## src/rtl/lsu_mem_master.sv

```systemverilog
// Load/store unit memory master: turns one RV32I load/store request into
// single-cycle memory strobes (with read-modify-write for sub-word stores)
// and returns a one-cycle response with extended load data or an error flag.
module lsu_mem_master #(
    parameter int ADDR_W   = 10,
    parameter int WORDSIZE = 32
) (
    input  logic                clk,
    input  logic                rst_n,
    input  logic                req_valid,
    output logic                req_ready,
    input  logic                req_we,
    input  logic [2:0]          req_funct3,
    input  logic [31:0]         req_addr,
    input  logic [WORDSIZE-1:0] req_wdata,
    output logic                resp_valid,
    output logic [WORDSIZE-1:0] resp_rdata,
    output logic                resp_err,
    output logic                mem_wren,
    output logic                mem_rden,
    output logic [ADDR_W-1:0]   mem_addr,
    output logic [WORDSIZE-1:0] mem_d,
    input  logic [WORDSIZE-1:0] mem_q
);

    typedef enum logic [1:0] {IDLE, RD, WR, RESP} state_t;

    state_t            state_q, state_d;
    logic              we_q;
    logic [2:0]        funct3_q;
    logic [ADDR_W+1:0] addr_q;
    logic [31:0]       wdata_q;
    logic [31:0]       word_q;
    logic              err_q;

    logic              accept;
    logic              req_err;
    logic [7:0]        ld_byte;
    logic [15:0]       ld_half;
    logic [31:0]       ld_data;
    logic [31:0]       st_repl;
    logic [3:0]        lane_en;
    logic [31:0]       st_word;

    assign accept = (state_q == IDLE) && req_valid;

    // Classify the incoming request: alignment, width code legality, range.
    always_comb begin
        req_err = 1'b0;
        case (req_funct3)
            3'b000:  req_err = 1'b0;
            3'b001:  req_err = req_addr[0];
            3'b010:  req_err = |req_addr[1:0];
            3'b100:  req_err = req_we;
            3'b101:  req_err = req_we | req_addr[0];
            default: req_err = 1'b1;
        endcase
        if ((req_addr >> (ADDR_W + 2)) != 32'd0) begin
            req_err = 1'b1;
        end
    end

    // State register plus request capture and read-data capture at the end of RD.
    always_ff @(posedge clk) begin
        if (!rst_n) begin
            state_q  <= IDLE;
            we_q     <= 1'b0;
            funct3_q <= 3'b000;
            addr_q   <= '0;
            wdata_q  <= 32'd0;
            word_q   <= 32'd0;
            err_q    <= 1'b0;
        end else begin
            state_q <= state_d;
            if (accept) begin
                we_q     <= req_we;
                funct3_q <= req_funct3;
                addr_q   <= req_addr[ADDR_W+1:0];
                wdata_q  <= req_wdata;
                err_q    <= req_err;
            end
            if (state_q == RD) begin
                word_q <= mem_q;
            end
        end
    end

    // Load result: pick the addressed byte/half (little-endian) and extend.
    always_comb begin
        ld_byte = word_q[{addr_q[1:0], 3'b000} +: 8];
        ld_half = addr_q[1] ? word_q[31:16] : word_q[15:0];
        case (funct3_q)
            3'b000:  ld_data = {{24{ld_byte[7]}}, ld_byte};
            3'b001:  ld_data = {{16{ld_half[15]}}, ld_half};
            3'b100:  ld_data = {24'd0, ld_byte};
            3'b101:  ld_data = {16'd0, ld_half};
            default: ld_data = word_q;
        endcase
    end

    // Store data replicated across lanes so each lane can simply pick it up.
    always_comb begin
        case (funct3_q[1:0])
            2'b00:   st_repl = {4{wdata_q[7:0]}};
            2'b01:   st_repl = {2{wdata_q[15:0]}};
            default: st_repl = wdata_q;
        endcase
    end

    // Per-lane merge: replaced lanes take store data, others keep the read word.
    // A full-word store enables every lane, so the stale captured word never leaks.
    generate
        for (genvar gi = 0; gi < 4; gi++) begin : g_lane
            localparam logic [1:0] LANE = 2'(gi);
            assign lane_en[gi] = (funct3_q[1:0] == 2'b00) ? (addr_q[1:0] == LANE) :
                                 (funct3_q[1:0] == 2'b01) ? (addr_q[1] == LANE[1]) :
                                 1'b1;
            assign st_word[8*gi +: 8] = lane_en[gi] ? st_repl[8*gi +: 8] : word_q[8*gi +: 8];
        end
    endgenerate

    // Next state and strobes; everything is forced quiet while reset is held.
    always_comb begin
        state_d    = state_q;
        req_ready  = 1'b0;
        mem_rden   = 1'b0;
        mem_wren   = 1'b0;
        mem_d      = '0;
        resp_valid = 1'b0;
        resp_err   = 1'b0;
        resp_rdata = '0;
        case (state_q)
            IDLE: begin
                req_ready = 1'b1;
                if (req_valid) begin
                    if (req_err) begin
                        state_d = RESP;
                    end else if (req_we && (req_funct3 == 3'b010)) begin
                        state_d = WR;
                    end else begin
                        state_d = RD;
                    end
                end
            end
            RD: begin
                mem_rden = 1'b1;
                state_d  = we_q ? WR : RESP;
            end
            WR: begin
                mem_wren = 1'b1;
                mem_d    = st_word;
                state_d  = RESP;
            end
            RESP: begin
                resp_valid = 1'b1;
                resp_err   = err_q;
                if (!err_q && !we_q) begin
                    resp_rdata = ld_data;
                end
                state_d = IDLE;
            end
            default: state_d = IDLE;
        endcase
        if (!rst_n) begin
            req_ready  = 1'b0;
            mem_rden   = 1'b0;
            mem_wren   = 1'b0;
            mem_d      = '0;
            resp_valid = 1'b0;
            resp_err   = 1'b0;
            resp_rdata = '0;
        end
    end

    assign mem_addr = addr_q[ADDR_W+1:2];

endmodule

```

## config.mk

```make
export PLATFORM = asap7
export DESIGN_NAME = lsu_mem_master
export DESIGN_NICKNAME = d
export VERILOG_FILES = /design/src/rtl/lsu_mem_master.sv
export SDC_FILE = /design/constraint.sdc
export NUM_CORES = 1
export LEC_CHECK = 0
export BUFFER_PORTS_ARGS = -buffer_cell BUFx4_ASAP7_75t_R
export CAP_MARGIN = 20
export CELL_PAD_IN_SITES_DETAIL_PLACEMENT = 2
export CELL_PAD_IN_SITES_GLOBAL_PLACEMENT = 2
export CORE_UTILIZATION = 35
export CORNER = BC
export CTS_CLUSTER_SIZE = 30
export DETAILED_ROUTE_END_ITERATION = 7
export PLACE_DENSITY = 0.87
export SYNTH_ARGS = -nofsm -noshare
export SYNTH_HDL_FRONTEND = slang
export SYNTH_SLANG_ARGS = --single-unit
```

## constraint.sdc

```tcl
# times in ps, capacitances in fF
create_clock -name clk -period 450 [get_ports clk]
set_input_delay 22.5 -clock clk [delete_from_list [all_inputs] [get_ports clk]]
set_output_delay 22.5 -clock clk [all_outputs]
set_load 0.5 [all_outputs]
```

# After elaboration in Yosys (flattened, before gate mapping)
# Cells that the tools add are included.
[word_totals]
reg_bits = 83
inputBits = 103
out_inout_bits = 79
wordCells = 72
[classes]
eq_ne = 15
shifts = 1
muxes = 35
bitwise_logic = 2
reduce_logical = 12
[op_table]
columns = ["cell", "n"]
rows = [
  ["$mux 32", 5],
  ["$pmux 32 s4", 1],
  ["$pmux 32 s2", 1],
  ["$mux 8", 4],
  ["$reduce_bool 32->1", 1],
  ["$shiftx 32x6->8", 1],
  ["$mux 1", 18],
  ["$mux 16", 1],
  ["$eq 3x3->1 const B", 4],
  ["$eq 2x2->1 const B", 4],
  ["$pmux 2 s4", 1],
  ["$eq 2x1->1 const B", 3],
  ["$eq 3x1->1 const B", 2],
  ["$logic_not 2->1", 3],
  ["$logic_not 3->1", 2],
  ["$mux 2", 3],
  ["$pmux 1 s5", 1],
  ["$eq 3x2->1 const B", 1],
  ["$logic_and 1x1->1", 3],
  ["$logic_not 1->1", 2],
  ["$ne 2x2->1 const B", 1],
  ["$reduce_or 2->1", 1],
  ["$not 1->1", 1],
  ["$or 1x1->1", 1],
]

# Longest topological paths before layout
# Gate-level depths: netlist of run 1.
[logic_depth]
ltp_word = 6
ltp_mapped = 7

# Worst setup path after synthesis of run 1
# Ideal clock, no wire load.
[synth_path]
path_type = "flip-flop to output port"
startpoint = "reg addr_q[1]"
endpoint = "out mem_d[14]"
t_arrival_ps = 174.7
required_time_ps = 427.5
setup_slack_ps = 252.8
path_stages_with_launch = 8
path_buffers = 2
path_cell_list = "DFFHQNx1 -> INVx1 -> OA21x2 -> BUFx6f -> OAI21x1 -> BUFx4f -> OA211x2 -> OA21x2"
[synth_via]
elab_chain_len = 6
elab_cells_between_ends = 7
cone_classes = "1 x eq/ne; 5 x mux; 1 x bitwise"
[synth_lines]
columns = ["item", "line_no", "source"]
rows = [
  ["start: declaration", "31", "logic [ADDR_W+1:0] addr_q;"],
  ["start signal: assignment", "78", "addr_q <= req_addr[ADDR_W+1:0];"],
  ["$not 1->1", "116", "(funct3_q[1:0] == 2'b01) ? (addr_q[1] == LANE[1]) :"],
  ["$mux 1", "116", ""],
  ["$mux 1 *", "115", "assign lane_en[gi] = (funct3_q[1:0] == 2'b00) ? (addr_q[1:0] == LANE) :"],
  ["$mux 8 *", "118", "assign st_word[8*gi +: 8] = lane_en[gi] ? st_repl[8*gi +: 8] : word_q[8*gi +: 8];"],
  ["$mux 32 *", "132", "case (state_q)"],
  ["$mux 32 *", "164", "if (!rst_n) begin"],
  ["end: declaration", "22", "output logic [WORDSIZE-1:0] mem_d,"],
]
# Mark *: on every way between the ends. The rest lies on a longest branch, timed or not.

# Worst setup path after layout of run 1
[layout_path]
startpoint = "reg state_q[0]"
endpoint = "out mem_d[1]"
[layout_via]
elab_chain_len = 3
[layout_lines]
columns = ["item", "line_no", "source"]
rows = [
  ["start: declaration", "28", "state_t state_q, state_d;"],
  ["start signal: assignment", "74", "state_q <= state_d;"],
  ["$eq 2x2->1", "132", ""],
  ["$mux 32", "132", ""],
  ["$mux 32", "164", ""],
]
# No other way between the ends.

==> results of run 1 <==
==> sequential cells by signal, indices dropped and copies added (netlist names) <==
register,flops
funct3_q,3
addr_q,12
wdata_q,32
we_q,1
err_q,1
state_q,2
word_q,32
==> worst register-to-register path: cells and delay by family, from the launching register on <==
family	cells	stage delay, ps
AO/OA/AOI/OAI	1	59
flip-flops	1	86
AND/OR/NAND/NOR	2	178
==> worst max-delay path by stage <==
| stage | from | endpoint | slack (ps) |
|---|---|---|---|
| CTS | state_q[0] | mem_d[0] | 92 |
| global route | state_q[0] | mem_d[0] | 78 |
| global placement | state_q[0] | wdata_q[25] | 139 |
| detailed placement | state_q[0] | wdata_q[26] | 130 |
| finish | state_q[0] | mem_d[1] | 89 |
| floorplan | addr_q[1] | mem_d[14] | 253 |
==> final cells by class <==
type | count | share of cell area
clock buffer | 14 | 0.02193
clock inverter | 2 | 0.004268
inverter | 55 | 0.02473
multi-input combinational | 426 | 0.4373
sequential | 83 | 0.2443
tap | 108 | 0.03179
timing repair buffer | 247 | 0.2356
==> logic make-up after synthesis <==
kind of cell / after synthesis
flip-flops: 83
buffers and inverters: 127
AND/OR/NAND/NOR: 185
AO/OA/AOI/OAI: 241
==> power groups by stage <==
stage                     Sequential, mW  Clock [mW]  Combinational (mW)
after floorplan                    0.363           0               0.245
after global placement             0.375           0               0.293
after detailed placement           0.375           0               0.299
after CTS                          0.365       0.239               0.312
after global routing               0.367       0.247               0.326
final                              0.365       0.238               0.313
==> per-stage QoR <==
stage	area [sq um]	setup slack [ps]
after CTS	99.06	92.13
after detailed placement	91.94	130.5
after global placement	91.94	138.5
final	99.06	88.96
after floorplan	75.58	252.8
after global routing	99.06	77.89
==> what timing repair did <==
action                    in CTS  in global routing
hold buffers                  62                  0
gates resized for setup        0                  0
hold endpoints to repair      62                  0
==> cell usage after synthesis (all sizes together) <==
master	instances	area share
OA211	133	0.21
OR2	1	0.0012
OR3	31	0.036
AO221	2	0.0039
OR4	6	0.0081
AOI211	7	0.016
OR5	2	0.0031
AO21	36	0.042
NOR2	41	0.047
OA21	55	0.074
BUF	72	0.075
AND2	6	0.0069
OAI22	7	0.014
OAI21	1	0.0015
DFFHQN	83	0.32
NAND2	85	0.098
AND3	13	0.015
INV	55	0.032
==> metal layers <==
layer | track usage | share of wire | up-vias
M5 | 0.02603 | 0.035 | 0
M1 | - | - | 2610
M6 | 0 | 0 | 0
M3 | 0.2263 | 0.50 | 380
M2 | 0.2246 | 0.38 | 3728
M4 | 0.03783 | 0.086 | 109
M7 | 0 | 0 | -
==> flow_summary_export.csv, run 1 <==
group,metric,value,unit
timing,slew_headroom,0.3700,
routing,postRouteAntennaNets,0,
floorplan,die-area,278.7,sq um
grt,grt_pass1_vias,6709,
clock_tree,h-tree-depth,3,
place,portBuffers,181,
power_and_ir_drop,switching_share,0.3216,
timing,rsz0062_at_grt,"no",
floorplan,ioPinCount,182,
place,gp_congestion,0.5732,
hold_path,whs_endpoint,"wdata_q[27]",
power_and_ir_drop,p_switching,0.2946,mW
logic_synthesis,synth_cell_types,22,
power_and_ir_drop,p_comb_frac,0.342,
grt,grt_use_total,0.1064,
timing,fin_crit_sh,0.8023,
job,max_cap_viol_count,0,
routing,drcViolationCount,0,
timing,finalHoldViolCount,0,
clock_tree,path_clk_slew,22,ps
routing,routed_via_density,7.302,
routing,wl_per_cell,2.687,um
routing,drt_wl_total,2.512,mm
layout,seq_area,24.20,sq um
logic_synthesis,syn_nets,739,
setup_path,worstPathCellList,"INVx1 > OR3x1 > INVx2 > OA211x2 > BUFx4",
routing,wl_m2,950,um
setup_path,crit_type,"register to primary output",
clock_tree,cts_buffer_depth,2,
run_status,status,"finished, final reports clean",
place,dp_hpwl,1.866,mm
clock_tree,cts_setup_buffers,0,
routing,dr.pass1.iters,3,
hold_path,min_path_cells,3,
grt,grt-ovfl-total,0,
power_and_ir_drop,clkPwrFrac,0.260,
timing,fin_tns_setup,0,ps
setup_path,crit_slowest_cell,"DFFHQNx1",
layout,stdcell_count,935,
layout,final_core_util,0.4643,
floorplan,die_w,16.70,um
layout,area_growth_syn_to_layout,31.06,%
logic_synthesis,synthSimpleGateAreaFrac,0.2160,
logic_synthesis,ys_seq_elements,83,
logic_synthesis,synth_comb_area_leader,"compound AO/OA/AOI/OAI gates",
routing,dr.first_iter.drc_count,242,
layout,final_common_cell,"BUFx4",
floorplan,row_count,54,
hold_path,hold_path.class,"input pin to register",
power_and_ir_drop,peakVddDrop,2.784,mV
setup_path,rr_endpoint,"wdata_q[26]",
routing,wl_m4,215,um
power_and_ir_drop,seqPwrFrac,0.398,
grt,grt_pass1_wl,3.744,mm
setup_path,max_stage_delay,87,ps
routing,dr_wl_m3,1.259,mm
logic_synthesis,ys_warn_count,1,
logic_synthesis,synthAdderAreaFrac,0,
setup_path,critPathRequiredTime,428,ps
setup_path,crit_arrival,339,ps
timing,slew_violations,0,
layout,multiInputGateArea,43.32,sq um
layout,n_fill_cell,1422,
floorplan,dieHeight,16.70,um
power_and_ir_drop,power_density,9250,nW/um^2
power_and_ir_drop,p_int,0.6216,mW
logic_synthesis,syn_area,75.58,sq um
setup_path,worstSetupPathDepth,5,
timing,fin_worst_hold_slack,7.767,ps
clock_tree,tritoncts,"done",
clock_tree,cts_made_buffers,9,
setup_path,reg2reg_slack,119,ps
logic_synthesis,postSynthAreaPerCell,0.1188,sq um
floorplan,start_util,0.3542,
floorplan,core,213.4,sq um
layout,drive_gt1_frac,0.5586,
clock_tree,cts_root_buffer,"BUFx4",
logic_synthesis,syn_inst,636,
layout,antenna_cells,0,
logic_synthesis,yosys.area_share.xor_xnor,0,
setup_path,endpoint_kind,"primary output",
timing,finClkSkew,3.021,ps
setup_path,reg2reg_depth,3,
clock_tree,clock_sinks,83,
timing,setup_viol,0,
place,placedCellCount,857,
hold_path,min-delay-start,"req_wdata[27]",
logic_synthesis,ys_seq_area_frac,0.3202,
setup_path,r2r-start,"state_q[0]",
logic_synthesis,synth_compound_area_frac,0.3563,
setup_path,crit_buf_inv,3,
timing,fmaxAchievable,2770,MHz
setup_path,critical_path.max_fanout,26,
power_and_ir_drop,power,0.9163,mW
grt,grt_max_degree,88,
timing,fin_crit,361.0,ps
layout,fin_nets,925,
setup_path,cp-start-kind,"register",
timing,tightest_slew,201.6,ps
setup_path,crit_family,"buffers and inverters",
power_and_ir_drop,leakage,65.50,nW
clock_tree,clk_latency,49,ps
routing,route.vias.total,6827,
layout,layout_common_cells,"BUFx4, OA211x2, NAND2x1, DFFHQNx1, BUFx2",
(Power assumes the default switching activity.)
==> run 2: changes to the inputs <==
- CORE_UTILIZATION: 35 -> 29
- PLACE_DENSITY: 0.87 -> 0.78
- clock period: 450 -> 290 ps (I/O delays scaled with it)
==> run 2 against run 1 <==
  * Sequential power rose by 54%
  * Register-to-register slack worse by 31 ps
  * Total power grew 52%
  * Wire length grew 9.5%
  * Worst hold slack got worse by 5.7 ps
  * Worst setup slack worse by 74 ps
  * Clock skew down 0.57 ps
  * Non-clock buffer count grew 58
  * First-iteration DRC count shrank 40%
  * Die area grew 18%
  * Critical path type unchanged
==> flow_summary_export.csv, run 2 (synthesis results as in run 1) <==
group,metric,value,unit
run_status,status,"finished, final reports clean",
hold_path,min-delay-start,"mem_q[8]",
clock_tree,cts_root_buffer,"BUFx4",
timing,tightest_slew,151.6,ps
layout,n_fill_cell,1644,
grt,grt_pass1_vias,6971,
grt,grt_max_degree,86,
routing,route.vias.total,7129,
setup_path,r2r-start,"state_q[0]",
timing,rsz0062_at_grt,"no",
setup_path,max_stage_delay,67,ps
setup_path,cp_common_cell,"OA21x2",
setup_path,endpoint_kind,"primary output",
hold_path,whs_endpoint,"word_q[8]",
routing,wl_per_cell,2.743,um
timing,finClkSkew,2.449,ps
layout,layout_common_cells,"BUFx4, OA211x2, BUFx2, NAND2x1, DFFHQNx1",
clock_tree,clock_sinks,83,
routing,drcViolationCount,0,
job,max_cap_viol_count,0,
power_and_ir_drop,power_density,13470,nW/um^2
floorplan,start_util,0.2948,
place,portBuffers,181,
setup_path,critPathRequiredTime,276,ps
floorplan,die_w,18.14,um
clock_tree,h-tree-depth,3,
routing,dr.pass1.iters,4,
timing,setup_viol,0,
timing,slew_violations,0,
setup_path,reg2reg_slack,88,ps
place,gp_congestion,0.5748,
place,dp_hpwl,1.979,mm
grt,use_m2,0.2047,
layout,final_core_util,0.4033,
floorplan,ioPinCount,182,
routing,dr.first_iter.drc_count,145,
floorplan,die-area,329.2,sq um
setup_path,worstSetupPathDepth,6,
setup_path,crit_slowest_cell,"DFFHQNx1",
floorplan,core,256.3,sq um
hold_path,hold_path.class,"input pin to register",
setup_path,crit_family,"compound AO/OA/AOI/OAI gates",
setup_path,cp-start-kind,"register",
routing,wl_m4,227,um
grt,grt_util_m4,0.03576,
routing,dr_wl_m3,1.363,mm
grt,grt_pass1_wl,3.925,mm
grt,grt-ovfl-total,0,
setup_path,crit_arrival,261,ps
timing,fin_crit_sh,0.9500,
layout,fin_area,103.4,sq um
clock_tree,cts_buffer_depth,2,
routing,routed_via_density,7.108,
layout,final_common_cell,"BUFx4",
place,place_area,93.08,sq um
grt,top_usage_layer,"M3",
routing,wl_m2,1.056,mm
grt,m3_usage,0.2047,
setup_path,worstPathCellList,"OA21x2 > OAI21x1 > BUFx6f > OA211x2 > OA21x2 > BUFx4",
power_and_ir_drop,peakVddDrop,3.458,mV
setup_path,rr_endpoint,"wdata_q[26]",
timing,slew_headroom,0.5262,
clock_tree,cts_made_buffers,9,
hold_path,min_path_cells,3,
clock_tree,path_clk_slew,20,ps
layout,antenna_cells,0,
setup_path,reg2reg_depth,6,
routing,postRouteAntennaNets,0,
setup_path,crit_buf_inv,2,
setup_path,critical_path.max_fanout,15,
power_and_ir_drop,leakage,68.40,nW
timing,finalHoldViolCount,0,
layout,drive_gt1_frac,0.5898,
timing,fin_tns_setup,0,ps
setup_path,crit_type,"register to primary output",
layout,area_growth_syn_to_layout,36.77,%
grt,grt_use_total,0.09707,
timing,fin_crit,275.5,ps
timing,fmaxAchievable,3630,MHz
layout,fin_nets,984,
clock_tree,clk_latency,48,ps
clock_tree,tritoncts,"done",
routing,drt_wl_total,2.751,mm
floorplan,dieHeight,18.14,um
layout,reg_top3,"wdata_q x32, word_q x32, addr_q x12",
floorplan,row_count,59,
-- run 2: what timing repair did --
item	4_1_cts	5_1_grt
setup endpoints to repair	13	14
hold buffers	86	18
pin swaps	0	1
hold endpoints to repair	62	18
gates cloned	0	1
resized for setup	1	2
setup buffers	5	2
-- run 2: area by class of cell --
cell class,instances,area (sq um),area share
Multi-Input combinational cell,427,43.48,0.4206
Timing Repair Buffer,305,27.92,0.2701
Sequential cell,83,24.22,0.2343
Tap cell,118,3.441,0.03329
Inverter,55,2.464,0.02384
Clock buffer,13,1.662,0.01608
Clock inverter,2,0.1895,0.001834
-- run 2: stage by stage --
stage | total power [mW] | hold WS [ps] | cells | setup WS [ps]
floorplan | 0.9443 | 25.58 | 636 | 100.8
global placement | 1.048 | 42.36 | 876 | 48.24
detailed placement | 1.055 | 42.53 | 876 | 44.53
CTS | 1.384 | 0.01189 | 982 | 7.770
global route | 1.432 | -0.1405 | 1003 | 7.310
finish | 1.393 | 2.106 | 1003 | 14.50
-- run 2: per-layer routing --
layer	part of all wire	up-vias
M7	0	-
M6	0	0
M5	0.038	0
M4	0.083	112
M3	0.50	389
M2	0.38	3899
M1	-	2729
-- run 2: power by group --
| part | total, mW | switching (mW) | internal [mW] | leakage (nW) |
|---|---|---|---|---|
| registers | 0.562 | 0.0583 | 0.504 | 13.5 |
| clock network | 0.304 | 0.158 | 0.146 | 1.51 |
| logic | 0.526 | 0.247 | 0.279 | 53.4 |
-- run 2: worst register-to-register path: stages, from the launching register on --
cell	delay (ps)
DFFHQNx1	40
BUFx3	27
AND2x2	29
NAND2x2	22
BUFx6f	29
NAND2x1	28
OA211x2	28
-- run 2: how the worst max path moves through the flow --
| stage | from | end | slack (ps) |
|---|---|---|---|
| 3_3_place_gp | funct3_q[0] | mem_d[12] | 48 |
| 6_report | funct3_q[0] | mem_d[8] | 14 |
| 4_1_cts | addr_q[0] | resp_rdata[30] | 8 |
| 3_5_place_dp | funct3_q[0] | mem_d[12] | 45 |
| 2_1_floorplan | addr_q[1] | mem_d[14] | 101 |
| 5_1_grt | funct3_q[0] | mem_d[8] | 7 |
==> run 3: changes to the inputs <==
- RECOVER_POWER: not set -> 100
==> run 3 against run 2 <==
  * Critical path depth did not move
  * Fmax grew 0.12%
  * Wire length shrank 0.11%
  * Sequential power barely moved
  * Largest cell class unchanged
  * Sequential share of layout area barely moved
  * Worst setup slack better by 0.32 ps
  * Core utilization decreased by 0.080 points
  * Clock power about the same
  * Final area down 0.20%
  * Die area did not move
==> flow_summary_export.csv, run 3 (synthesis results as in run 1) <==
group,metric,value,unit
run_status,status,"finished, final reports clean",
timing,finClkSkew,2.404,ps
timing,setup_viol,0,
layout,area_growth_syn_to_layout,36.50,%
grt,grt_pass1_wl,3.925,mm
routing,routed_via_density,7.165,
setup_path,crit_type,"register to primary output",
grt,grt_use_total,0.09707,
setup_path,cp-start-kind,"register",
setup_path,worstSetupEndpoint,"mem_d[8]",
power_and_ir_drop,leakage,68.07,nW
timing,fmaxAchievable,3634,MHz
clock_tree,tritoncts,"done",
routing,postRouteAntennaNets,0,
setup_path,critPathRequiredTime,276,ps
layout,fin_nets,984,
setup_path,reg2reg_slack,27,ps
grt,grt-ovfl-total,0,
timing,fin_crit_sh,0.9489,
routing,dr.first_iter.drc_count,131,
layout,drive_gt1_frac,0.5887,
layout,reg_top3,"wdata_q x32, word_q x32, addr_q x12",
setup_path,max_stage_delay,67,ps
routing,drt_wl_total,2.748,mm
setup_path,cp_common_cell,"OA21x2",
setup_path,crit_arrival,261,ps
setup_path,reg2reg_depth,5,
floorplan,ioPinCount,182,
timing,finalHoldViolCount,0,
grt,grt_max_degree,86,
floorplan,row_count,59,
layout,final_core_util,0.4025,
routing,wl_m4,236,um
routing,wl_m2,1.038,mm
clock_tree,cts_made_buffers,9,
job,max_cap_viol_count,0,
clock_tree,path_clk_slew,20,ps
setup_path,worstSetupStartpoint,"funct3_q[0]",
routing,dr.pass1.iters,4,
floorplan,start_util,0.2948,
clock_tree,clk_latency,48,ps
grt,grt_pass1_vias,6971,
floorplan,die-area,329.2,sq um
timing,tightest_slew,159.8,ps
floorplan,die_w,18.14,um
routing,route.vias.total,7186,
clock_tree,cts_buffer_depth,2,
layout,antenna_cells,0,
floorplan,dieHeight,18.14,um
floorplan,core,256.3,sq um
setup_path,r2r-start,"state_q[0]",
layout,layout_common_cells,"BUFx4, OA211x2, BUFx2, NAND2x1, DFFHQNx1",
timing,slew_violations,0,
layout,final_common_cell,"BUFx4",
power_and_ir_drop,power_density,13480,nW/um^2
clock_tree,clock_sinks,83,
power_and_ir_drop,peakVddDrop,3.457,mV
timing,rsz0062_at_grt,"no",
place,dp_hpwl,1.979,mm
clock_tree,h-tree-depth,3,
timing,slew_headroom,0.5007,
place,portBuffers,181,
setup_path,crit_slowest_cell,"DFFHQNx1",
hold_path,hold_path.class,"input pin to register",
setup_path,critical_path.max_fanout,15,
routing,dr_wl_m3,1.368,mm
timing,fin_crit,275.2,ps
routing,drcViolationCount,0,
timing,fin_tns_setup,0,ps
clock_tree,cts_root_buffer,"BUFx4",
setup_path,endpoint_kind,"primary output",
setup_path,rr_endpoint,"wdata_q[26]",
setup_path,worstPathCellList,"OA21x2 > OAI21x1 > BUFx6f > OA211x2 > OA21x2 > BUFx4",
routing,wl_per_cell,2.740,um
place,gp_congestion,0.5748,
-- run 3: cell count changes in the layout (fill, tap and decap cells not counted) --
cell	previous run	this run
BUFx3	18	13
NAND2x1	83	84
NAND2x2	2	1
BUFx6f	2	1
BUFx2	105	111
-- run 3: how the worst min path moves through the flow --
stage,from,to,slack [ps],cells after the start
2_1_floorplan,req_addr[0],addr_q[0],26,1
3_3_place_gp,req_addr[8],addr_q[8],42,2
5_1_grt,mem_q[8],word_q[8],-0.1,3
6_report,mem_q[8],word_q[8],2,3
3_5_place_dp,req_addr[3],addr_q[3],43,2
4_1_cts,req_addr[11],addr_q[11],0.01,3
-- run 3: report_power, final --
part           leakage [nW]  internal, mW  switching [mW]
combinational          53.1         0.278           0.246
sequential             13.5         0.504          0.0583
clock                  1.51         0.146           0.159
-- run 3: repair_timing --
action / in CTS / in global routing
setup buffers: 5 / 2
endpoints found under the setup margin: 13 / 14
pin swaps: 0 / 1
gates resized for setup: 1 / 2
cloned: 0 / 1
endpoints found under the hold margin: 62 / 18
hold buffers: 86 / 18
-- run 3: cell type report --
class                      count  area [sq um]
tap                          118         3.441
inverter                      55         2.464
clock inverter                 2        0.1895
sequential                    83         24.22
fill                        1649         153.2
timing repair buffer         305         27.77
clock buffer                  13         1.662
multi-input combinational    427         43.42
-- run 3: stage by stage --
stage                     instances  worst slack, ps  area [sq um]  hold WS [ps]  power (mW)
after floorplan                 636            100.8         75.58         25.58      0.9443
after global placement          876            48.24         93.08         42.36       1.048
after detailed placement        876            44.53         93.08         42.53       1.055
after CTS                       982            7.770         101.7       0.01189       1.384
after global routing           1003            7.310         103.2       -0.1405       1.431
final                          1003            14.81         103.2         1.867       1.391
-- run 3: layer usage --
metal	share of wire	GRT usage
M5	0.038	0.02618
M4	0.086	0.03576
M6	0	0
M2	0.38	0.2047
M3	0.50	0.2047
M7	0	0
-- run 3: critical path: cells and delay by family, from the launching register on --
kind                   cells  cell delay [ps]
flip-flops                 1               67
AO/OA/AOI/OAI              4              103
buffers and inverters      2               37
